===== src/rtl/axonerve_kvs_arbiter_if.sv =====
`default_nettype none
// +------------------------------------------------------------------------+
// | axonerve_kvs_arbiter_if                                                |
// | Requester, kernel command/result and control bundle of the KVS arbiter |
// | Rev 1.0                                                                |
// +------------------------------------------------------------------------+
interface axonerve_kvs_arbiter_if #(
    parameter int NUM_REQ   = 4,
    parameter int TAG_DEPTH = 16
);
    localparam int CNTW = $clog2(TAG_DEPTH) + 1;

    logic [NUM_REQ-1:0]     I_REQ_VALID;
    logic [NUM_REQ-1:0]     O_REQ_READY;
    logic [NUM_REQ*3-1:0]   I_REQ_OP;
    logic [NUM_REQ*128-1:0] I_REQ_KEY_DAT;
    logic [NUM_REQ*128-1:0] I_REQ_EKEY_MSK;
    logic [NUM_REQ*7-1:0]   I_REQ_KEY_PRI;
    logic [NUM_REQ*32-1:0]  I_REQ_KEY_VALUE;

    logic                   O_CMD_VALID;
    logic                   O_CMD_ERASE;
    logic                   O_CMD_WRITE;
    logic                   O_CMD_READ;
    logic                   O_CMD_SEARCH;
    logic                   O_CMD_UPDATE;
    logic [127:0]           O_KEY_DAT;
    logic [127:0]           O_EKEY_MSK;
    logic [6:0]             O_KEY_PRI;
    logic [31:0]            O_KEY_VALUE;

    logic                   I_READY;
    logic                   I_WAIT;
    logic                   I_CMD_FULL;
    logic                   I_ACK;
    logic                   I_ENT_ERR;
    logic                   I_SINGLE_HIT;
    logic                   I_MULTI_HIT;
    logic [31:0]            I_KEY_VALUE;

    logic [NUM_REQ-1:0]     O_RSP_VALID;
    logic                   O_RSP_ENT_ERR;
    logic                   O_RSP_SHIT;
    logic                   O_RSP_MHIT;
    logic [31:0]            O_RSP_KEY_VALUE;

    logic                   I_DRAIN;
    logic                   O_DRAINED;
    logic [CNTW-1:0]        O_OUTSTANDING;
    logic                   O_ORPHAN_ACK;

    modport slave (
        input  I_REQ_VALID, I_REQ_OP, I_REQ_KEY_DAT, I_REQ_EKEY_MSK, I_REQ_KEY_PRI, I_REQ_KEY_VALUE,
        output O_REQ_READY,
        output O_CMD_VALID, O_CMD_ERASE, O_CMD_WRITE, O_CMD_READ, O_CMD_SEARCH, O_CMD_UPDATE,
        output O_KEY_DAT, O_EKEY_MSK, O_KEY_PRI, O_KEY_VALUE,
        input  I_READY, I_WAIT, I_CMD_FULL, I_ACK, I_ENT_ERR, I_SINGLE_HIT, I_MULTI_HIT, I_KEY_VALUE,
        output O_RSP_VALID, O_RSP_ENT_ERR, O_RSP_SHIT, O_RSP_MHIT, O_RSP_KEY_VALUE,
        input  I_DRAIN,
        output O_DRAINED, O_OUTSTANDING, O_ORPHAN_ACK
    );

    modport master (
        output I_REQ_VALID, I_REQ_OP, I_REQ_KEY_DAT, I_REQ_EKEY_MSK, I_REQ_KEY_PRI, I_REQ_KEY_VALUE,
        input  O_REQ_READY,
        input  O_CMD_VALID, O_CMD_ERASE, O_CMD_WRITE, O_CMD_READ, O_CMD_SEARCH, O_CMD_UPDATE,
        input  O_KEY_DAT, O_EKEY_MSK, O_KEY_PRI, O_KEY_VALUE,
        output I_READY, I_WAIT, I_CMD_FULL, I_ACK, I_ENT_ERR, I_SINGLE_HIT, I_MULTI_HIT, I_KEY_VALUE,
        input  O_RSP_VALID, O_RSP_ENT_ERR, O_RSP_SHIT, O_RSP_MHIT, O_RSP_KEY_VALUE,
        output I_DRAIN,
        input  O_DRAINED, O_OUTSTANDING, O_ORPHAN_ACK
    );
endinterface
`default_nettype wire


===== src/rtl/axonerve_kvs_arbiter.sv =====
`default_nettype none
// +------------------------------------------------------------------------+
// | axonerve_kvs_arbiter                                                   |
// | Round-robin sharing of one KVS kernel command port, in-order responses |
// | Rev 1.0                                                                |
// +------------------------------------------------------------------------+
module axonerve_kvs_arbiter #(
    parameter int NUM_REQ   = 4,
    parameter int TAG_DEPTH = 16
) (
    input  wire logic             I_CLK,
    input  wire logic             I_XRST,
    axonerve_kvs_arbiter_if.slave bus
);
    localparam int IDXW = $clog2(NUM_REQ);
    localparam int PTRW = $clog2(TAG_DEPTH);
    localparam int CNTW = PTRW + 1;

    localparam logic [1:0] c_S_INIT  = 2'd0;
    localparam logic [1:0] c_S_RUN   = 2'd1;
    localparam logic [1:0] c_S_DRAIN = 2'd2;
    localparam logic [1:0] c_S_HOLD  = 2'd3;

    localparam logic [CNTW-1:0] c_TAG_FULL = CNTW'(TAG_DEPTH);

    logic [1:0]         r_state;
    logic [IDXW-1:0]    r_rr;
    logic [IDXW-1:0]    r_fifo [TAG_DEPTH];
    logic [PTRW-1:0]    r_wptr;
    logic [PTRW-1:0]    r_rptr;
    logic [CNTW-1:0]    r_count;

    logic               r_cmd_valid;
    logic               r_cmd_erase;
    logic               r_cmd_write;
    logic               r_cmd_read;
    logic               r_cmd_search;
    logic               r_cmd_update;
    logic [127:0]       r_key_dat;
    logic [127:0]       r_ekey_msk;
    logic [6:0]         r_key_pri;
    logic [31:0]        r_key_value;

    logic [NUM_REQ-1:0] r_rsp_valid;
    logic               r_rsp_ent_err;
    logic               r_rsp_shit;
    logic               r_rsp_mhit;
    logic [31:0]        r_rsp_key_value;
    logic               r_orphan;

    logic               w_issue_ok;
    logic               w_found;
    logic [IDXW-1:0]    w_gidx;
    logic [NUM_REQ-1:0] w_grant;
    logic               w_accept;
    logic               w_pop;
    logic [IDXW:0]      w_sum  [NUM_REQ];
    logic [IDXW-1:0]    w_cand [NUM_REQ];
    logic [IDXW-1:0]    w_rr_next;

    logic [2:0]         w_sel_op;
    logic [127:0]       w_sel_key;
    logic [127:0]       w_sel_msk;
    logic [6:0]         w_sel_pri;
    logic [31:0]        w_sel_val;
    logic               w_dec_search;
    logic               w_dec_write;
    logic               w_dec_erase;
    logic               w_dec_update;
    logic               w_dec_read;
    logic               w_op_legal;

    assign w_issue_ok = (r_state == c_S_RUN) && bus.I_READY && !bus.I_WAIT &&
                        !bus.I_CMD_FULL && (r_count < c_TAG_FULL);

    // Candidate i is the requester i places after the round-robin pointer.
    for (genvar g = 0; g < NUM_REQ; g++) begin : g_cand
        assign w_sum[g]  = {1'b0, r_rr} + (IDXW+1)'(g);
        assign w_cand[g] = (w_sum[g] >= (IDXW+1)'(NUM_REQ)) ?
                           IDXW'(w_sum[g] - (IDXW+1)'(NUM_REQ)) : IDXW'(w_sum[g]);
    end

    always_comb begin
        w_found = 1'b0;
        w_gidx  = '0;
        w_grant = '0;
        for (int i = 0; i < NUM_REQ; i++) begin
            if (!w_found && bus.I_REQ_VALID[w_cand[i]]) begin
                w_found = 1'b1;
                w_gidx  = w_cand[i];
            end
        end
        if (w_issue_ok && w_found) begin
            w_grant[w_gidx] = 1'b1;
        end
    end

    assign w_accept  = |(w_grant & bus.I_REQ_VALID);
    assign w_pop     = bus.I_ACK && (r_count != '0);
    assign w_rr_next = (w_gidx == IDXW'(NUM_REQ - 1)) ? '0 : w_gidx + IDXW'(1);

    always_comb begin
        w_sel_op  = '0;
        w_sel_key = '0;
        w_sel_msk = '0;
        w_sel_pri = '0;
        w_sel_val = '0;
        for (int i = 0; i < NUM_REQ; i++) begin
            if (w_gidx == IDXW'(i)) begin
                w_sel_op  = bus.I_REQ_OP[i*3 +: 3];
                w_sel_key = bus.I_REQ_KEY_DAT[i*128 +: 128];
                w_sel_msk = bus.I_REQ_EKEY_MSK[i*128 +: 128];
                w_sel_pri = bus.I_REQ_KEY_PRI[i*7 +: 7];
                w_sel_val = bus.I_REQ_KEY_VALUE[i*32 +: 32];
            end
        end
    end

    assign w_dec_search = (w_sel_op == 3'd0);
    assign w_dec_write  = (w_sel_op == 3'd1);
    assign w_dec_erase  = (w_sel_op == 3'd2);
    assign w_dec_update = (w_sel_op == 3'd3);
    assign w_dec_read   = (w_sel_op == 3'd4);
    assign w_op_legal   = (w_sel_op <= 3'd4);

    // Tag storage needs no reset: it is only read while r_count is non-zero.
    always_ff @(posedge I_CLK) begin
        if (w_accept) begin
            r_fifo[r_wptr] <= w_gidx;
        end
    end

    always_ff @(posedge I_CLK or negedge I_XRST) begin
        if (!I_XRST) begin
            r_state         <= c_S_INIT;
            r_rr            <= '0;
            r_wptr          <= '0;
            r_rptr          <= '0;
            r_count         <= '0;
            r_cmd_valid     <= 1'b0;
            r_cmd_erase     <= 1'b0;
            r_cmd_write     <= 1'b0;
            r_cmd_read      <= 1'b0;
            r_cmd_search    <= 1'b0;
            r_cmd_update    <= 1'b0;
            r_key_dat       <= '0;
            r_ekey_msk      <= '0;
            r_key_pri       <= '0;
            r_key_value     <= '0;
            r_rsp_valid     <= '0;
            r_rsp_ent_err   <= 1'b0;
            r_rsp_shit      <= 1'b0;
            r_rsp_mhit      <= 1'b0;
            r_rsp_key_value <= '0;
            r_orphan        <= 1'b0;
        end else begin
            r_cmd_valid  <= w_accept;
            r_cmd_search <= w_accept && w_dec_search;
            r_cmd_write  <= w_accept && w_dec_write;
            r_cmd_erase  <= w_accept && w_dec_erase;
            r_cmd_update <= w_accept && w_dec_update;
            r_cmd_read   <= w_accept && w_dec_read;
            if (w_accept) begin
                r_key_dat   <= w_sel_key;
                r_ekey_msk  <= w_sel_msk;
                r_key_pri   <= w_sel_pri;
                r_key_value <= w_op_legal ? w_sel_val : 32'd0;
                r_rr        <= w_rr_next;
            end
            r_rsp_valid <= '0;
            if (!bus.I_READY) begin
                // Kernel lost: every outstanding tag is meaningless now.
                r_state <= c_S_INIT;
                r_wptr  <= '0;
                r_rptr  <= '0;
                r_count <= '0;
            end else begin
                case (r_state)
                    c_S_INIT:  r_state <= c_S_RUN;
                    c_S_RUN:   if (bus.I_DRAIN)       r_state <= c_S_DRAIN;
                    c_S_DRAIN: if (r_count == '0)     r_state <= c_S_HOLD;
                    c_S_HOLD:  if (!bus.I_DRAIN)      r_state <= c_S_RUN;
                    default:   r_state <= c_S_INIT;
                endcase
                if (w_accept) begin
                    r_wptr <= r_wptr + PTRW'(1);
                end
                if (w_pop) begin
                    r_rptr          <= r_rptr + PTRW'(1);
                    r_rsp_valid     <= NUM_REQ'(1) << r_fifo[r_rptr];
                    r_rsp_ent_err   <= bus.I_ENT_ERR;
                    r_rsp_shit      <= bus.I_SINGLE_HIT;
                    r_rsp_mhit      <= bus.I_MULTI_HIT;
                    r_rsp_key_value <= bus.I_KEY_VALUE;
                end
                if (bus.I_ACK && (r_count == '0)) begin
                    r_orphan <= 1'b1;
                end
                case ({w_accept, w_pop})
                    2'b10:   r_count <= r_count + CNTW'(1);
                    2'b01:   r_count <= r_count - CNTW'(1);
                    default: r_count <= r_count;
                endcase
            end
        end
    end

    assign bus.O_REQ_READY     = w_grant;
    assign bus.O_CMD_VALID     = r_cmd_valid;
    assign bus.O_CMD_ERASE     = r_cmd_erase;
    assign bus.O_CMD_WRITE     = r_cmd_write;
    assign bus.O_CMD_READ      = r_cmd_read;
    assign bus.O_CMD_SEARCH    = r_cmd_search;
    assign bus.O_CMD_UPDATE    = r_cmd_update;
    assign bus.O_KEY_DAT       = r_key_dat;
    assign bus.O_EKEY_MSK      = r_ekey_msk;
    assign bus.O_KEY_PRI       = r_key_pri;
    assign bus.O_KEY_VALUE     = r_key_value;
    assign bus.O_RSP_VALID     = r_rsp_valid;
    assign bus.O_RSP_ENT_ERR   = r_rsp_ent_err;
    assign bus.O_RSP_SHIT      = r_rsp_shit;
    assign bus.O_RSP_MHIT      = r_rsp_mhit;
    assign bus.O_RSP_KEY_VALUE = r_rsp_key_value;
    assign bus.O_DRAINED       = (r_state == c_S_HOLD);
    assign bus.O_OUTSTANDING   = r_count;
    assign bus.O_ORPHAN_ACK    = r_orphan;
endmodule
`default_nettype wire


===== src/flat_wrapper.sv =====
// flat-port wrapper written by rule: the top's interface ports become plain ports
module axonerve_kvs_arbiter_flat 
#(
    parameter int NUM_REQ   = 4,
    parameter int TAG_DEPTH = 16
)
  (I_CLK, I_XRST, bus_I_REQ_VALID, bus_I_REQ_OP, bus_I_REQ_KEY_DAT, bus_I_REQ_EKEY_MSK, bus_I_REQ_KEY_PRI, bus_I_REQ_KEY_VALUE, bus_O_REQ_READY, bus_O_CMD_VALID, bus_O_CMD_ERASE, bus_O_CMD_WRITE, bus_O_CMD_READ, bus_O_CMD_SEARCH, bus_O_CMD_UPDATE, bus_O_KEY_DAT, bus_O_EKEY_MSK, bus_O_KEY_PRI, bus_O_KEY_VALUE, bus_I_READY, bus_I_WAIT, bus_I_CMD_FULL, bus_I_ACK, bus_I_ENT_ERR, bus_I_SINGLE_HIT, bus_I_MULTI_HIT, bus_I_KEY_VALUE, bus_O_RSP_VALID, bus_O_RSP_ENT_ERR, bus_O_RSP_SHIT, bus_O_RSP_MHIT, bus_O_RSP_KEY_VALUE, bus_I_DRAIN, bus_O_DRAINED, bus_O_OUTSTANDING, bus_O_ORPHAN_ACK);
  axonerve_kvs_arbiter_if #(.NUM_REQ(NUM_REQ), .TAG_DEPTH(TAG_DEPTH)) bus_i ();
  input  wire logic I_CLK;
  input  wire logic I_XRST;
  input wire logic [$bits(bus_i.I_REQ_VALID)-1:0] bus_I_REQ_VALID;
  input wire logic [$bits(bus_i.I_REQ_OP)-1:0] bus_I_REQ_OP;
  input wire logic [$bits(bus_i.I_REQ_KEY_DAT)-1:0] bus_I_REQ_KEY_DAT;
  input wire logic [$bits(bus_i.I_REQ_EKEY_MSK)-1:0] bus_I_REQ_EKEY_MSK;
  input wire logic [$bits(bus_i.I_REQ_KEY_PRI)-1:0] bus_I_REQ_KEY_PRI;
  input wire logic [$bits(bus_i.I_REQ_KEY_VALUE)-1:0] bus_I_REQ_KEY_VALUE;
  output wire logic [$bits(bus_i.O_REQ_READY)-1:0] bus_O_REQ_READY;
  output wire logic [$bits(bus_i.O_CMD_VALID)-1:0] bus_O_CMD_VALID;
  output wire logic [$bits(bus_i.O_CMD_ERASE)-1:0] bus_O_CMD_ERASE;
  output wire logic [$bits(bus_i.O_CMD_WRITE)-1:0] bus_O_CMD_WRITE;
  output wire logic [$bits(bus_i.O_CMD_READ)-1:0] bus_O_CMD_READ;
  output wire logic [$bits(bus_i.O_CMD_SEARCH)-1:0] bus_O_CMD_SEARCH;
  output wire logic [$bits(bus_i.O_CMD_UPDATE)-1:0] bus_O_CMD_UPDATE;
  output wire logic [$bits(bus_i.O_KEY_DAT)-1:0] bus_O_KEY_DAT;
  output wire logic [$bits(bus_i.O_EKEY_MSK)-1:0] bus_O_EKEY_MSK;
  output wire logic [$bits(bus_i.O_KEY_PRI)-1:0] bus_O_KEY_PRI;
  output wire logic [$bits(bus_i.O_KEY_VALUE)-1:0] bus_O_KEY_VALUE;
  input wire logic [$bits(bus_i.I_READY)-1:0] bus_I_READY;
  input wire logic [$bits(bus_i.I_WAIT)-1:0] bus_I_WAIT;
  input wire logic [$bits(bus_i.I_CMD_FULL)-1:0] bus_I_CMD_FULL;
  input wire logic [$bits(bus_i.I_ACK)-1:0] bus_I_ACK;
  input wire logic [$bits(bus_i.I_ENT_ERR)-1:0] bus_I_ENT_ERR;
  input wire logic [$bits(bus_i.I_SINGLE_HIT)-1:0] bus_I_SINGLE_HIT;
  input wire logic [$bits(bus_i.I_MULTI_HIT)-1:0] bus_I_MULTI_HIT;
  input wire logic [$bits(bus_i.I_KEY_VALUE)-1:0] bus_I_KEY_VALUE;
  output wire logic [$bits(bus_i.O_RSP_VALID)-1:0] bus_O_RSP_VALID;
  output wire logic [$bits(bus_i.O_RSP_ENT_ERR)-1:0] bus_O_RSP_ENT_ERR;
  output wire logic [$bits(bus_i.O_RSP_SHIT)-1:0] bus_O_RSP_SHIT;
  output wire logic [$bits(bus_i.O_RSP_MHIT)-1:0] bus_O_RSP_MHIT;
  output wire logic [$bits(bus_i.O_RSP_KEY_VALUE)-1:0] bus_O_RSP_KEY_VALUE;
  input wire logic [$bits(bus_i.I_DRAIN)-1:0] bus_I_DRAIN;
  output wire logic [$bits(bus_i.O_DRAINED)-1:0] bus_O_DRAINED;
  output wire logic [$bits(bus_i.O_OUTSTANDING)-1:0] bus_O_OUTSTANDING;
  output wire logic [$bits(bus_i.O_ORPHAN_ACK)-1:0] bus_O_ORPHAN_ACK;
  assign bus_i.I_REQ_VALID = bus_I_REQ_VALID;
  assign bus_i.I_REQ_OP = bus_I_REQ_OP;
  assign bus_i.I_REQ_KEY_DAT = bus_I_REQ_KEY_DAT;
  assign bus_i.I_REQ_EKEY_MSK = bus_I_REQ_EKEY_MSK;
  assign bus_i.I_REQ_KEY_PRI = bus_I_REQ_KEY_PRI;
  assign bus_i.I_REQ_KEY_VALUE = bus_I_REQ_KEY_VALUE;
  assign bus_O_REQ_READY = bus_i.O_REQ_READY;
  assign bus_O_CMD_VALID = bus_i.O_CMD_VALID;
  assign bus_O_CMD_ERASE = bus_i.O_CMD_ERASE;
  assign bus_O_CMD_WRITE = bus_i.O_CMD_WRITE;
  assign bus_O_CMD_READ = bus_i.O_CMD_READ;
  assign bus_O_CMD_SEARCH = bus_i.O_CMD_SEARCH;
  assign bus_O_CMD_UPDATE = bus_i.O_CMD_UPDATE;
  assign bus_O_KEY_DAT = bus_i.O_KEY_DAT;
  assign bus_O_EKEY_MSK = bus_i.O_EKEY_MSK;
  assign bus_O_KEY_PRI = bus_i.O_KEY_PRI;
  assign bus_O_KEY_VALUE = bus_i.O_KEY_VALUE;
  assign bus_i.I_READY = bus_I_READY;
  assign bus_i.I_WAIT = bus_I_WAIT;
  assign bus_i.I_CMD_FULL = bus_I_CMD_FULL;
  assign bus_i.I_ACK = bus_I_ACK;
  assign bus_i.I_ENT_ERR = bus_I_ENT_ERR;
  assign bus_i.I_SINGLE_HIT = bus_I_SINGLE_HIT;
  assign bus_i.I_MULTI_HIT = bus_I_MULTI_HIT;
  assign bus_i.I_KEY_VALUE = bus_I_KEY_VALUE;
  assign bus_O_RSP_VALID = bus_i.O_RSP_VALID;
  assign bus_O_RSP_ENT_ERR = bus_i.O_RSP_ENT_ERR;
  assign bus_O_RSP_SHIT = bus_i.O_RSP_SHIT;
  assign bus_O_RSP_MHIT = bus_i.O_RSP_MHIT;
  assign bus_O_RSP_KEY_VALUE = bus_i.O_RSP_KEY_VALUE;
  assign bus_i.I_DRAIN = bus_I_DRAIN;
  assign bus_O_DRAINED = bus_i.O_DRAINED;
  assign bus_O_OUTSTANDING = bus_i.O_OUTSTANDING;
  assign bus_O_ORPHAN_ACK = bus_i.O_ORPHAN_ACK;
  axonerve_kvs_arbiter #(.NUM_REQ(NUM_REQ), .TAG_DEPTH(TAG_DEPTH)) u_core (.I_CLK(I_CLK), .I_XRST(I_XRST), .bus(bus_i));
endmodule

===== config.mk =====
export PLATFORM = ihp-sg13g2
export DESIGN_NAME = axonerve_kvs_arbiter_flat
export DESIGN_NICKNAME = d
export VERILOG_FILES = /design/src/rtl/axonerve_kvs_arbiter_if.sv /design/src/rtl/axonerve_kvs_arbiter.sv /design/src/flat_wrapper.sv
export SDC_FILE = /design/constraint.sdc
export NUM_CORES = 1
export LEC_CHECK = 0
export ABC_AREA = 1
export ABC_CLOCK_PERIOD_IN_PS = 2200
export BUFFER_PORTS_ARGS = -buffer_cell sg13g2_buf_4
export CORE_AREA = 30 30 514 517
export DETAILED_ROUTE_END_ITERATION = 10
export DIE_AREA = 0 0 544 547
export REMOVE_ABC_BUFFERS = 1
export SYNTH_ARGS = -nofsm -noshare
export SYNTH_HDL_FRONTEND = slang
export SYNTH_SLANG_ARGS = --single-unit

===== constraint.sdc =====
create_clock -name I_CLK -period 2.2 [get_ports I_CLK]
set_clock_uncertainty 0.15 [all_clocks]
set_input_delay 0.44 -clock I_CLK [delete_from_list [all_inputs] [get_ports I_CLK]]
set_output_delay 0.44 -clock I_CLK [all_outputs]
set_load 0.1 [all_outputs]

===== ihp-sg13g2_excerpts/config.mk =====
# Excerpt of ihp-sg13g2/config.mk
# The design's config.mk overrides what is set with ?=.
export DONT_USE_CELLS += \
sg13g2_lgcp_1 \
sg13g2_sighold \
sg13g2_slgcp_1 \
sg13g2_dfrbp_2
export IO_PLACER_V ?= Metal2
export IO_PLACER_H ?= Metal3
export CORE_MARGIN ?= 17.5
export PLACE_DENSITY ?= 0.65
export MIN_ROUTING_LAYER    ?= Metal2
export MAX_ROUTING_LAYER    ?= Metal5

===== ihp-sg13g2_excerpts/tech.lef =====
# Excerpt of ihp-sg13g2/lef/sg13g2_tech.lef
LAYER Metal1
  TYPE ROUTING ;
  DIRECTION HORIZONTAL ;
  PITCH 0.42 ;
  WIDTH 0.16 ;
END Metal1
LAYER Metal2
  TYPE ROUTING ;
  DIRECTION VERTICAL ;
  PITCH 0.48 ;
  WIDTH 0.20 ;
END Metal2
LAYER Metal3
  TYPE ROUTING ;
  DIRECTION HORIZONTAL ;
  PITCH 0.42 ;
  WIDTH 0.20 ;
END Metal3
LAYER Metal4
  TYPE ROUTING ;
  DIRECTION VERTICAL ;
  PITCH 0.48 ;
  WIDTH 0.20 ;
END Metal4
LAYER Metal5
  TYPE ROUTING ;
  DIRECTION HORIZONTAL ;
  PITCH 0.42 ;
  WIDTH 0.20 ;
END Metal5
# Excerpt of ihp-sg13g2/lef/sg13g2_stdcell.lef
SITE CoreSite
  CLASS CORE ;
  SIZE 0.48 BY 3.78 ;
END CoreSite

===== ihp-sg13g2_excerpts/setRC.tcl =====
# Excerpt of ihp-sg13g2/setRC.tcl
# Resistance in kohm and capacitance in pF, per um of wire. Final timing uses extracted values instead.
set_layer_rc -layer Metal2 -resistance 2.53519E-03 -capacitance 1.69121E-04
set_layer_rc -layer Metal3 -resistance 1.54329E-03 -capacitance 1.82832E-04
set_layer_rc -layer Metal4 -resistance 6.31424E-04 -capacitance 1.66454E-04
set_layer_rc -layer Metal5 -resistance 6.84051E-04 -capacitance 8.57431E-05
set_wire_rc -signal -resistance 2.07259E-03 -capacitance 1.73072E-04
set_wire_rc -clock -resistance 2.48603E-03 -capacitance 1.44812E-04

===== ihp-sg13g2_excerpts/cells.lib =====
/* Parts of the Liberty data used for synthesis and timing (excerpt, values as in the source).
   Cells: for some kinds of gate, the type with the most total area after synthesis. Some cells of
   the worst setup path after synthesis are included. Some of that path's arcs have their delay
   table, with only the index points near the path's slews and loads. Everything else is left out.
   */
/* ihp-sg13g2/lib/sg13g2_stdcell_typ_1p20V_25C.lib */
library (sg13g2_stdcell_typ_1p20V_25C) {
  delay_model : table_lookup;
  capacitive_load_unit (1,pf);
  leakage_power_unit : "1pW";
  time_unit : "1ns";
  voltage_unit : "1V";
  nom_temperature : 25;
  nom_voltage : 1.2;
  operating_conditions (sg13g2_stdcell_typ_1p20V_25C) {
    process : 1;
    temperature : 25;
    voltage : 1.2;
  }
  lu_table_template (TIMING_DELAY_7x7ds1) {
    variable_1 : input_net_transition;
    variable_2 : total_output_net_capacitance;
  }
  cell (sg13g2_a21oi_1) {
    area : 9.072;
    cell_leakage_power : 114.477;
    pin (Y) {
      direction : "output";
      function : "!((A1*A2)+B1)";
      max_capacitance : 0.3;
    }
    pin (A1) {
      direction : "input";
      capacitance : 0.00301392;
      rise_capacitance : 0.00298592;
      fall_capacitance : 0.00304192;
    }
    pin (A2) {
      direction : "input";
      capacitance : 0.00304949;
      rise_capacitance : 0.00309582;
      fall_capacitance : 0.00300316;
    }
    pin (B1) {
      direction : "input";
      capacitance : 0.00287829;
      rise_capacitance : 0.0029488;
      fall_capacitance : 0.00280779;
    }
  }
  cell (sg13g2_buf_8) {
    area : 23.5872;
    cell_leakage_power : 692.69;
    pin (X) {
      direction : "output";
      function : "A";
      max_capacitance : 2.4;
      timing () {
        related_pin : "A";
        timing_sense : positive_unate;
        timing_type : combinational;
        cell_fall (TIMING_DELAY_7x7ds1) {
          index_1 ("0.0186, 0.0966");
          index_2 ("0.001, 0.1872, 0.312");
          values ( \
            "0.0630408, 0.128584, 0.164302", \
            "0.100198, 0.166951, 0.202729" \
          );
        }
      }
    }
    pin (A) {
      direction : "input";
      capacitance : 0.00856578;
      rise_capacitance : 0.00870885;
      fall_capacitance : 0.00842272;
    }
  }
  cell (sg13g2_dfrbpq_1) {
    area : 48.9888;
    cell_leakage_power : 510.516;
    pin (Q) {
      direction : "output";
      function : "IQ";
      max_capacitance : 0.3;
    }
    pin (CLK) {
      direction : "input";
      capacitance : 0.00276968;
      rise_capacitance : 0.00296935;
      fall_capacitance : 0.00253673;
    }
    pin (D) {
      direction : "input";
      capacitance : 0.00141962;
      rise_capacitance : 0.00140953;
      fall_capacitance : 0.00142972;
    }
    pin (RESET_B) {
      direction : "input";
      capacitance : 0.00508666;
      rise_capacitance : 0.00509659;
      fall_capacitance : 0.00507838;
    }
    ff (IQ,IQN) {
      clear : "RESET_B'";
      clocked_on : "CLK";
      next_state : "D";
    }
  }
  cell (sg13g2_inv_1) {
    area : 5.4432;
    pin (Y) {
      direction : "output";
      function : "!(A)";
      max_capacitance : 0.3;
      timing () {
        related_pin : "A";
        timing_sense : negative_unate;
        timing_type : combinational;
        cell_rise (TIMING_DELAY_7x7ds1) {
          index_1 ("0.0186, 0.0966");
          index_2 ("0.001, 0.0234");
          values ( \
            "0.0205647, 0.0848969", \
            "0.0398334, 0.127379" \
          );
        }
      }
    }
    pin (A) {
      direction : "input";
      capacitance : 0.00286745;
      rise_capacitance : 0.0029192;
      fall_capacitance : 0.00281571;
    }
  }
  cell (sg13g2_nand2_1) {
    area : 7.2576;
    cell_leakage_power : 81.2456;
    pin (Y) {
      direction : "output";
      function : "!(A*B)";
      max_capacitance : 0.3;
    }
    pin (A) {
      direction : "input";
      capacitance : 0.00288593;
      rise_capacitance : 0.00292764;
      fall_capacitance : 0.00284422;
    }
    pin (B) {
      direction : "input";
      capacitance : 0.00297812;
      rise_capacitance : 0.00309603;
      fall_capacitance : 0.0028602;
    }
  }
  cell (sg13g2_nand2_2) {
    area : 10.8864;
    pin (Y) {
      direction : "output";
      function : "!(A*B)";
      max_capacitance : 0.6;
      timing () {
        related_pin : "B";
        timing_sense : negative_unate;
        timing_type : combinational;
        cell_rise (TIMING_DELAY_7x7ds1) {
          index_1 ("0.0186, 0.0966");
          index_2 ("0.001, 0.0468");
          values ( \
            "0.0246127, 0.0903247", \
            "0.0487727, 0.133504" \
          );
        }
      }
    }
    pin (A) {
      direction : "input";
      capacitance : 0.00559162;
      rise_capacitance : 0.00568422;
      fall_capacitance : 0.00549903;
    }
    pin (B) {
      direction : "input";
      capacitance : 0.00571313;
      rise_capacitance : 0.00595231;
      fall_capacitance : 0.00547395;
    }
  }
  cell (sg13g2_nor2_2) {
    area : 10.8864;
    pin (Y) {
      direction : "output";
      function : "!(A+B)";
      max_capacitance : 0.3;
      timing () {
        related_pin : "A";
        timing_sense : negative_unate;
        timing_type : combinational;
        cell_rise (TIMING_DELAY_7x7ds1) {
          index_1 ("0.0186, 0.0966");
          index_2 ("0.001, 0.0234");
          values ( \
            "0.0393946, 0.106203", \
            "0.0627281, 0.136898" \
          );
        }
      }
    }
    pin (A) {
      direction : "input";
      capacitance : 0.00580332;
      rise_capacitance : 0.0057576;
      fall_capacitance : 0.00584904;
    }
    pin (B) {
      direction : "input";
      capacitance : 0.00560432;
      rise_capacitance : 0.00575112;
      fall_capacitance : 0.00545751;
    }
  }
  cell (sg13g2_nor2b_1) {
    area : 9.072;
    cell_leakage_power : 130.258;
    pin (Y) {
      direction : "output";
      function : "!(A+!B_N)";
      max_capacitance : 0.3;
    }
    pin (A) {
      direction : "input";
      capacitance : 0.00292348;
      rise_capacitance : 0.00299738;
      fall_capacitance : 0.00284958;
    }
    pin (B_N) {
      direction : "input";
      capacitance : 0.00226593;
      rise_capacitance : 0.00229613;
      fall_capacitance : 0.00223574;
    }
  }
  cell (sg13g2_o21ai_1) {
    area : 9.072;
    pin (Y) {
      direction : "output";
      function : "!((A1+A2)*B1)";
      max_capacitance : 0.3;
      timing () {
        related_pin : "A2";
        timing_sense : negative_unate;
        timing_type : combinational;
        cell_fall (TIMING_DELAY_7x7ds1) {
          index_1 ("0.0186, 0.0966");
          index_2 ("0.001, 0.0234");
          values ( \
            "0.0393224, 0.133673", \
            "0.0625656, 0.168741" \
          );
        }
      }
    }
    pin (A1) {
      direction : "input";
      capacitance : 0.00337155;
      rise_capacitance : 0.00346418;
      fall_capacitance : 0.00327892;
    }
    pin (A2) {
      direction : "input";
      capacitance : 0.0033406;
      rise_capacitance : 0.00352754;
      fall_capacitance : 0.00315366;
    }
    pin (B1) {
      direction : "input";
      capacitance : 0.00320963;
      rise_capacitance : 0.00329962;
      fall_capacitance : 0.00311964;
    }
  }
}

# Yosys cells after proc, flatten, opt, wreduce, memory -nomap -nowiden
# Memory sizes are Yosys's and may differ from the RTL's.
# Cells that the tools add are included.
[totals]
ff_bits = 358
output_inout_bits = 351
wordCells = 156
n_memories = 1
input_bits = 1238
ram_bits = 32
[mem_list]
columns = ["name", "words", "width", "rd", "rd_ports_with_merged_regs", "wr", "line_no", "rtl"]
rows = [
  ["u_core.r_fifo", 16, 2, 1, 0, 1, "axonerve_kvs_arbiter.sv:28", "logic [IDXW-1:0] r_fifo [TAG_DEPTH];"],
]
[classes]
n_bitwise = 1
n_reduce_logical = 30
eq_ne = 18
magnitude_cmp = 12
muxes = 60
shift = 1
n_addsub = 12
[op_table]
columns = ["cell", "count"]
rows = [
  ["two-way mux 128 bit", 8],
  ["two-way mux 32 bit", 5],
  ["two-way mux 4 bit", 7],
  ["two-way mux 7 bit", 4],
  ["two-way mux 2 bit", 13],
  ["logical AND 1 bit", 16],
  ["less-than comparator 2 x 3 -> 1 bit (second input constant)", 5],
  ["two-way mux 3 bit", 4],
  ["two-way mux 1 bit", 11],
  ["== test 2 bit (second input constant)", 5],
  ["case mux 5 bit (2 select lines)", 1],
  ["greater-or-equal comparator 3 bit (second input constant)", 3],
  ["adder 4 x 1 -> 4 bit (second input constant)", 2],
  ["binary-select mux 1 bit (select 2 bit)", 4],
  ["case mux 2 bit (4 select lines)", 1],
  ["subtractor 2 x 1 -> 2 bit (second input constant)", 4],
  ["adder 2 x 2 -> 3 bit (second input constant)", 2],
  ["== test 2 x 1 -> 1 bit (second input constant)", 3],
  ["== test 3 x 2 -> 1 bit (second input constant)", 2],
  ["inequality test 3 bit (second input constant)", 2],
  ["adder 5 x 1 -> 5 bit (second input constant)", 1],
  ["zero test 1 bit", 5],
  ["zero test 5 bit", 1],
  ["less-than comparator 5 bit (second input constant)", 1],
  ["21 further kinds", 24],
]

# Logic depth before layout (Yosys ltp)
[logic_depth]
depth_word = 24
ltp_mapped = 22
depth_no_buf = 18

# Worst setup path after synthesis
# No wires, ideal clock.
[synth_timing]
path_type = "input to output"
from = "input port bus_I_REQ_VALID[0]"
to = "output port bus_O_REQ_READY[3]"
arrival_ns = 2.048
slack_ns = -0.438
path_buffers = 5
required_ns = 1.610
cell_stages = 16
cell_sequence = "inv_1 > o21ai_1 > nor2_2 > inv_1 > nor2_1 > nand2_2 > nor2_2 > inv_1 > nand2_2 > buf_8 > nand2_2 > buf_8 > buf_8 > buf_8 > buf_4 > nor2_1"
[synth_between]
elab_chain_len = 17
elab_cells_between_ends = 29
classes_between = "order compare: 2; mux: 19; reduce/logical: 8"
[synth_rtl]
columns = ["item", "line_no", "rtl"]
rows = [
  ["from (decl)", "flat_wrapper.sv:11", "input wire logic [$bits(bus_i.I_REQ_VALID)-1:0] bus_I_REQ_VALID;"],
  ["binary-select mux 1 bit (select 2 bit)", "axonerve_kvs_arbiter.sv:88", "if (!w_found && bus.I_REQ_VALID[w_cand[i]]) begin"],
  ["two-way mux 1 bit (implied by the code)", "axonerve_kvs_arbiter.sv:88", ""],
  ["two-way mux 1 bit", "axonerve_kvs_arbiter.sv:88", ""],
  ["zero test 1 bit", "axonerve_kvs_arbiter.sv:88", ""],
  ["logical AND 1 bit", "axonerve_kvs_arbiter.sv:88", ""],
  ["two-way mux 1 bit", "axonerve_kvs_arbiter.sv:88", ""],
  ["zero test 1 bit", "axonerve_kvs_arbiter.sv:88", ""],
  ["logical AND 1 bit", "axonerve_kvs_arbiter.sv:88", ""],
  ["two-way mux 1 bit", "axonerve_kvs_arbiter.sv:88", ""],
  ["zero test 1 bit", "axonerve_kvs_arbiter.sv:88", ""],
  ["logical AND 1 bit", "axonerve_kvs_arbiter.sv:88", ""],
  ["two-way mux 2 bit", "axonerve_kvs_arbiter.sv:88", ""],
  ["less-than comparator 2 x 3 -> 1 bit (implied by the code) or greater-or-equal comparator 2 x 1 -> 1 bit (tied branches)", "axonerve_kvs_arbiter.sv:94", "w_grant[w_gidx] = 1'b1;"],
  ["logical AND 1 bit (implied by the code)", "axonerve_kvs_arbiter.sv:94", ""],
  ["two-way mux 1 bit (implied by the code)", "axonerve_kvs_arbiter.sv:94", ""],
  ["demux 1 bit (select 2 bit)", "axonerve_kvs_arbiter.sv:94", ""],
  ["two-way mux 4 bit *", "axonerve_kvs_arbiter.sv:93", "if (w_issue_ok && w_found) begin"],
  ["to (decl)", "flat_wrapper.sv:17", "output wire logic [$bits(bus_i.O_REQ_READY)-1:0] bus_O_REQ_READY;"],
]
# Every way passes the cells marked *; elsewhere a longest branch is shown, timed or not. The select of a mux whose other input is x is not followed.

# Worst setup path after layout
[layout_timing]
from = "register u_core.r_rr[0]"
to = "output port bus_O_REQ_READY[1]"
[layout_between]
elab_chain_len = 19
elab_cells_between_ends = 44
classes_between = "add/sub: 7; order compare: 6; mux: 23; reduce/logical: 8"
[layout_rtl]
columns = ["item", "line_no", "rtl"]
rows = [
  ["from (decl)", "axonerve_kvs_arbiter.sv:27", "logic [IDXW-1:0] r_rr;"],
  ["from (signal assigned)", "axonerve_kvs_arbiter.sv:168", "r_rr <= w_rr_next;"],
  ["branches (longest 18 deep; another with adder 2 x 1 -> 3 bit)", "n/a", ""],
  ["two-way mux 4 bit *", "axonerve_kvs_arbiter.sv:93", ""],
]
# Every way passes the cells marked *. The select of a mux whose other input is x is not followed.

# Use of the excerpt's cells after synthesis
[synth_cells_by_type]
columns = ["cell_type", "count", "total_area_um2"]
rows = [
  ["dfrbpq_1", 390, 19105.6],
  ["a21oi_1", 373, 3383.9],
  ["nand2_1", 332, 2409.5],
  ["nor2b_1", 231, 2095.6],
  ["buf_8", 51, 1202.9],
  ["o21ai_1", 99, 898.1],
  ["inv_1", 108, 587.9],
  ["nand2_2", 39, 424.6],
  ["nor2_2", 8, 87.1],
  ["other types (25)", 1118, 11350.5],
  ["total", 2749, 41545.7],
]

# Cell delays on the worst setup path before layout
# No wires, ideal clock.
[synth_path_start]
path_type = "input to output"
port_arrival_ns = 0.4400
[synth_arcs]
columns = ["cell_type", "arc", "edges", "in_slew_ns", "fanout", "load_cap_pF", "cell_delay_ns"]
rows = [
  ["inv_1", "A -> Y", "fall -> rise", 0.0000, 3, 0.0094, 0.0381],
  ["o21ai_1", "A2 -> Y", "rise -> fall", 0.0426, 1, 0.0058, 0.0677],
  ["nor2_2", "A -> Y", "fall -> rise", 0.0544, 2, 0.0060, 0.0658],
  ["inv_1", "A -> Y", "rise -> fall", 0.0487, 3, 0.0112, 0.0558],
  ["nor2_1", "B -> Y", "fall -> rise", 0.0453, 1, 0.0057, 0.0719],
  ["nand2_2", "A -> Y", "rise -> fall", 0.0696, 3, 0.0105, 0.0652],
  ["nor2_2", "B -> Y", "fall -> rise", 0.0519, 2, 0.0059, 0.0559],
  ["inv_1", "A -> Y", "rise -> fall", 0.0481, 1, 0.0055, 0.0398],
  ["nand2_2", "B -> Y", "fall -> rise", 0.0288, 4, 0.0231, 0.0607],
  ["buf_8", "A -> X", "rise -> rise", 0.0613, 10, 0.0321, 0.0888],
  ["nand2_2", "A -> Y", "rise -> fall", 0.0312, 1, 0.0084, 0.0480],
  ["buf_8", "A -> X", "fall -> fall", 0.0396, 4, 0.0369, 0.0857],
  ["buf_8", "A -> X", "fall -> fall", 0.0299, 10, 0.0384, 0.0816],
  ["buf_8", "A -> X", "fall -> fall", 0.0302, 10, 0.0323, 0.0796],
  ["buf_4", "A -> X", "fall -> fall", 0.0280, 10, 0.0285, 0.0860],
  ["nor2_1", "B -> Y", "fall -> rise", 0.0366, 1, 0.1000, 0.6169],
]
[synth_capture]
arrival_ns = 2.0476
required_ns = 1.6100
slack_ns = -0.4376

==> impl_metrics.env <==
export IMPL_drc=0
export IMPL_grt_pass1_wl_mm=344
export IMPL_die_area_um2=298000
export IMPL_leakagePower_uw=10.8
export IMPL_core_area_um2=234000
export IMPL_io_pin_count=1589
export IMPL_drv_slew=0
export IMPL_hold_viol=0
export IMPL_area_growth_pct=75.1
export IMPL_crit_path_frequent_cell="nor2_2"
export IMPL_synth_warnings=1
export IMPL_taps=0
export IMPL_crit_path_cell_trace="buf_8 -> xnor2_1 -> nor2_2 -> buf_1 -> nor2_2 -> nand2_2 -> nand2_2 -> nand2_2 -> buf_4 -> nor2_2 -> buf_8 -> inv_4 -> nor2_2 -> buf_8"
export IMPL_power_density_nw_per_um2=913
export IMPL_seqCellArea_um2=19100
export IMPL_synth_area_um2=41600
export IMPL_postCtsHoldBufs=0
export IMPL_viasPerCell=6.15
export IMPL_synth_top_flop_cell="dfrbpq_1"
export IMPL_cp_data_required_time_ns=1.61
export IMPL_min_path_cells=2
export IMPL_fillers=15300
export IMPL_ir_worst_vdd_mv=27.1
export IMPL_crit_path_max_fanout=6
export IMPL_syn_avg_cell_area_um2=15.1
export IMPL_hold_class="flop to flop"
export IMPL_gp_routability_congestion=0.725
export IMPL_hpwlAfterDp_mm=250
export IMPL_cts_root_buf="buf_16"
export IMPL_cts_made_buffers=58
export IMPL_fin_crit_sh=1.07
export IMPL_start_util=0.178
export IMPL_drtIter0Drc=2660
export IMPL_pre_cts_ws_ns=-0.551
export IMPL_grt_usage=0.114
export IMPL_totalWireLength_mm=276
export IMPL_relSlewSlack=0.864
export IMPL_drv_fanout=0
export IMPL_detail_route_wl_per_cell_um=57.5
export IMPL_cts_tree="built"
export IMPL_synth_cell_type_count=34
export IMPL_final_nets=6038
export IMPL_gr_total_overflow=0
export IMPL_grt_pass1_vias=30300
export IMPL_die_h_um=547
export IMPL_synth_area_leaders="dfrbpq_1 46%, a21oi_1 8.1%, a22oi_1 7.8%, nand2_1 5.8%, nor2b_1 5.0%"
export IMPL_rsz0062_at_grt="true"
export IMPL_ys_seq_elements=390
export IMPL_drive_gt1_frac=0.432
export IMPL_netlist_instances=2749
export IMPL_finalSetupTns_ns=-2.35
export IMPL_rows=128
export IMPL_synth_most_common_cell="dfrbpq_1"
export IMPL_slowest_stage="dfrbpq_2"
export IMPL_vias=29600
export IMPL_multi_input_area_um2=19100
export IMPL_path_clk_slew_ns=0.03
export IMPL_endpoint_kind="output port"
export IMPL_cpPeakStageDelay_ns=0.23
export IMPL_grt_max_degree=9
export IMPL_maxCapViolations=0
export IMPL_violations="negative setup slack"
export IMPL_arrival_ns=1.76
export IMPL_outcome="complete, but fails checks"
export IMPL_worst_slack_ns=-0.151
export IMPL_max_freq_ghz=0.425
export IMPL_final_antenna_net_count=0
export IMPL_clock_latency_ns=0.31
export IMPL_metal4_length_mm=13.0
export IMPL_cts_max_path_buffers=3
export IMPL_synth_largest_area_cell="dfrbpq_1"
export IMPL_rr_worst_depth=19
export IMPL_wl_metal2_mm=120
export IMPL_critPathLaunchType="flop"
export IMPL_port_buffers=1588
export IMPL_grt_antenna_before_repair=15
export IMPL_synthTopCellsByCount="390 x dfrbpq_1, 373 x a21oi_1, 332 x nand2_1, 299 x a22oi_1, 270 x nor2_1"
export IMPL_worst_slew_pin_slew_ns=0.341
export IMPL_dr_pass1_iters=5
export IMPL_h_tree_depth=3
export IMPL_critPathKind="flop to output port"
export IMPL_period_needed_ns=2.35
export IMPL_setup_violations=53
export IMPL_netlist_area_leader_share=0.460
export IMPL_synth_seq_area_share=0.460
export IMPL_clkSinkCount=390
export IMPL_wl_metal3_mm=142
export IMPL_die_w_um=544
[critical path: cells and delay by family, from the launching register on]
kind | cells | cell delay, ns
XOR/XNOR | 1 | 0.12
buffers and inverters | 6 | 0.58
flip-flops | 1 | 0.23
AND/OR/NAND/NOR | 7 | 0.54
[layer usage]
| layer | GRT usage | part of all wire | up-vias |
|---|---|---|---|
| Metal2 | 0.238 | 0.43 | 14400 |
| Metal3 | 0.211 | 0.51 | 1126 |
| Metal4 | 0.00876 | 0.047 | 76 |
| Metal1 | - | - | 13900 |
| Metal5 | 0.00134 | 0.0048 | - |
[through the flow]
| stage | hold slack, ns | instance area, um^2 | power [uW] | util | instances |
|---|---|---|---|---|---|
| floorplan | 0.118 | 38700 | 31700 | - | 2551 |
| global placement | 0.132 | 68200 | 56400 | 0.292 | 4710 |
| detailed placement | 0.136 | 68200 | 56600 | 0.292 | 4714 |
| CTS | 0.0341 | 71500 | 64000 | 0.306 | 4788 |
| global route | 0.0552 | 72800 | 69400 | 0.311 | 4806 |
| finish | 0.143 | 72800 | 66500 | 0.311 | 4807 |
[power breakdown]
part | internal (uW) | switching [uW]
Clock | 4290 | 2470
Combinational | 16600 | 27800
Sequential | 13800 | 1560
Total | 34600 | 31800
[flip-flops by register name (all words and copies together) (netlist names), 2 cells and up]
signal	count
u_core.bus.O_EKEY_MSK	128
u_core.bus.O_KEY_DAT	128
u_core.bus.O_KEY_PRI	7
u_core.bus.O_KEY_VALUE	32
u_core.bus.O_OUTSTANDING	5
u_core.bus.O_RSP_KEY_VALUE	32
u_core.bus.O_RSP_VALID	4
u_core.r_fifo	32
u_core.r_rptr	4
u_core.r_rr	2
u_core.r_state	2
u_core.r_wptr	4
[path summary, 6_finish.rpt]
check                                     from                         end  slack [ns]
setup / recovery                u_core.r_rr[0]          bus_O_REQ_READY[1]       -0.15
hold / removal             u_core.r_fifo[2][1]         u_core.r_fifo[2][1]        0.14
setup reg to reg                u_core.r_rr[0]   u_core.bus.O_KEY_VALUE[6]       -0.13
hold reg to reg            u_core.r_fifo[2][1]         u_core.r_fifo[2][1]        0.14
max in group asynchronous               I_XRST   u_core.bus.O_KEY_DAT[116]        0.93
min in group asynchronous               I_XRST  u_core.bus.O_EKEY_MSK[125]        0.43
[placed cells by master (no fill, tap or decap), types with 46 or more instances in the layout]
cell	Yosys	routed
a21oi_2	0	47
a22oi_1	299	299
buf_4	44	1632
buf_8	51	111
nand2b_1	131	131
buf_2	50	111
inv_1	108	107
nand2_2	39	46
buf_16	4	89
nor2b_1	231	228
dfrbpq_1	390	389
a21oi_1	373	326
nor2_1	270	254
a221oi_1	78	78
nand2_1	332	325
o21ai_1	99	99
buf_1	80	311
[final cells by class]
class	instances	area share
Antenna cell	1	0.0000748
Multi-Input combinational cell	2016	0.263
Clock buffer	65	0.0405
Timing Repair Buffer	2189	0.421
Tie cell	32	0.00319
Inverter	113	0.00900
Sequential cell	390	0.263
Clock inverter	1	0.0000998
[logic make-up after synthesis]
| kind of cell | after synthesis | share of synthesized area |
|---|---|---|
| and+or+nand+nor | 1121 | 0.223 |
| AOI/OAI and AO/OA | 850 | 0.209 |
| DFF | 390 | 0.460 |
| buffers and inverters | 342 | 0.0892 |
| muxes | 40 | 0.0175 |
| xor gates and xnor gates | 5 | 0.00175 |
| other | 1 | 0.000175 |
[repair_timing]
action	4_1_cts	5_1_grt
endpoints found under the setup margin	271	291
setup buffers	10	22
resized for setup	42	156
pin swaps	10	74
endpoints found under the hold margin	0	0
(Power assumes the default switching activity.)
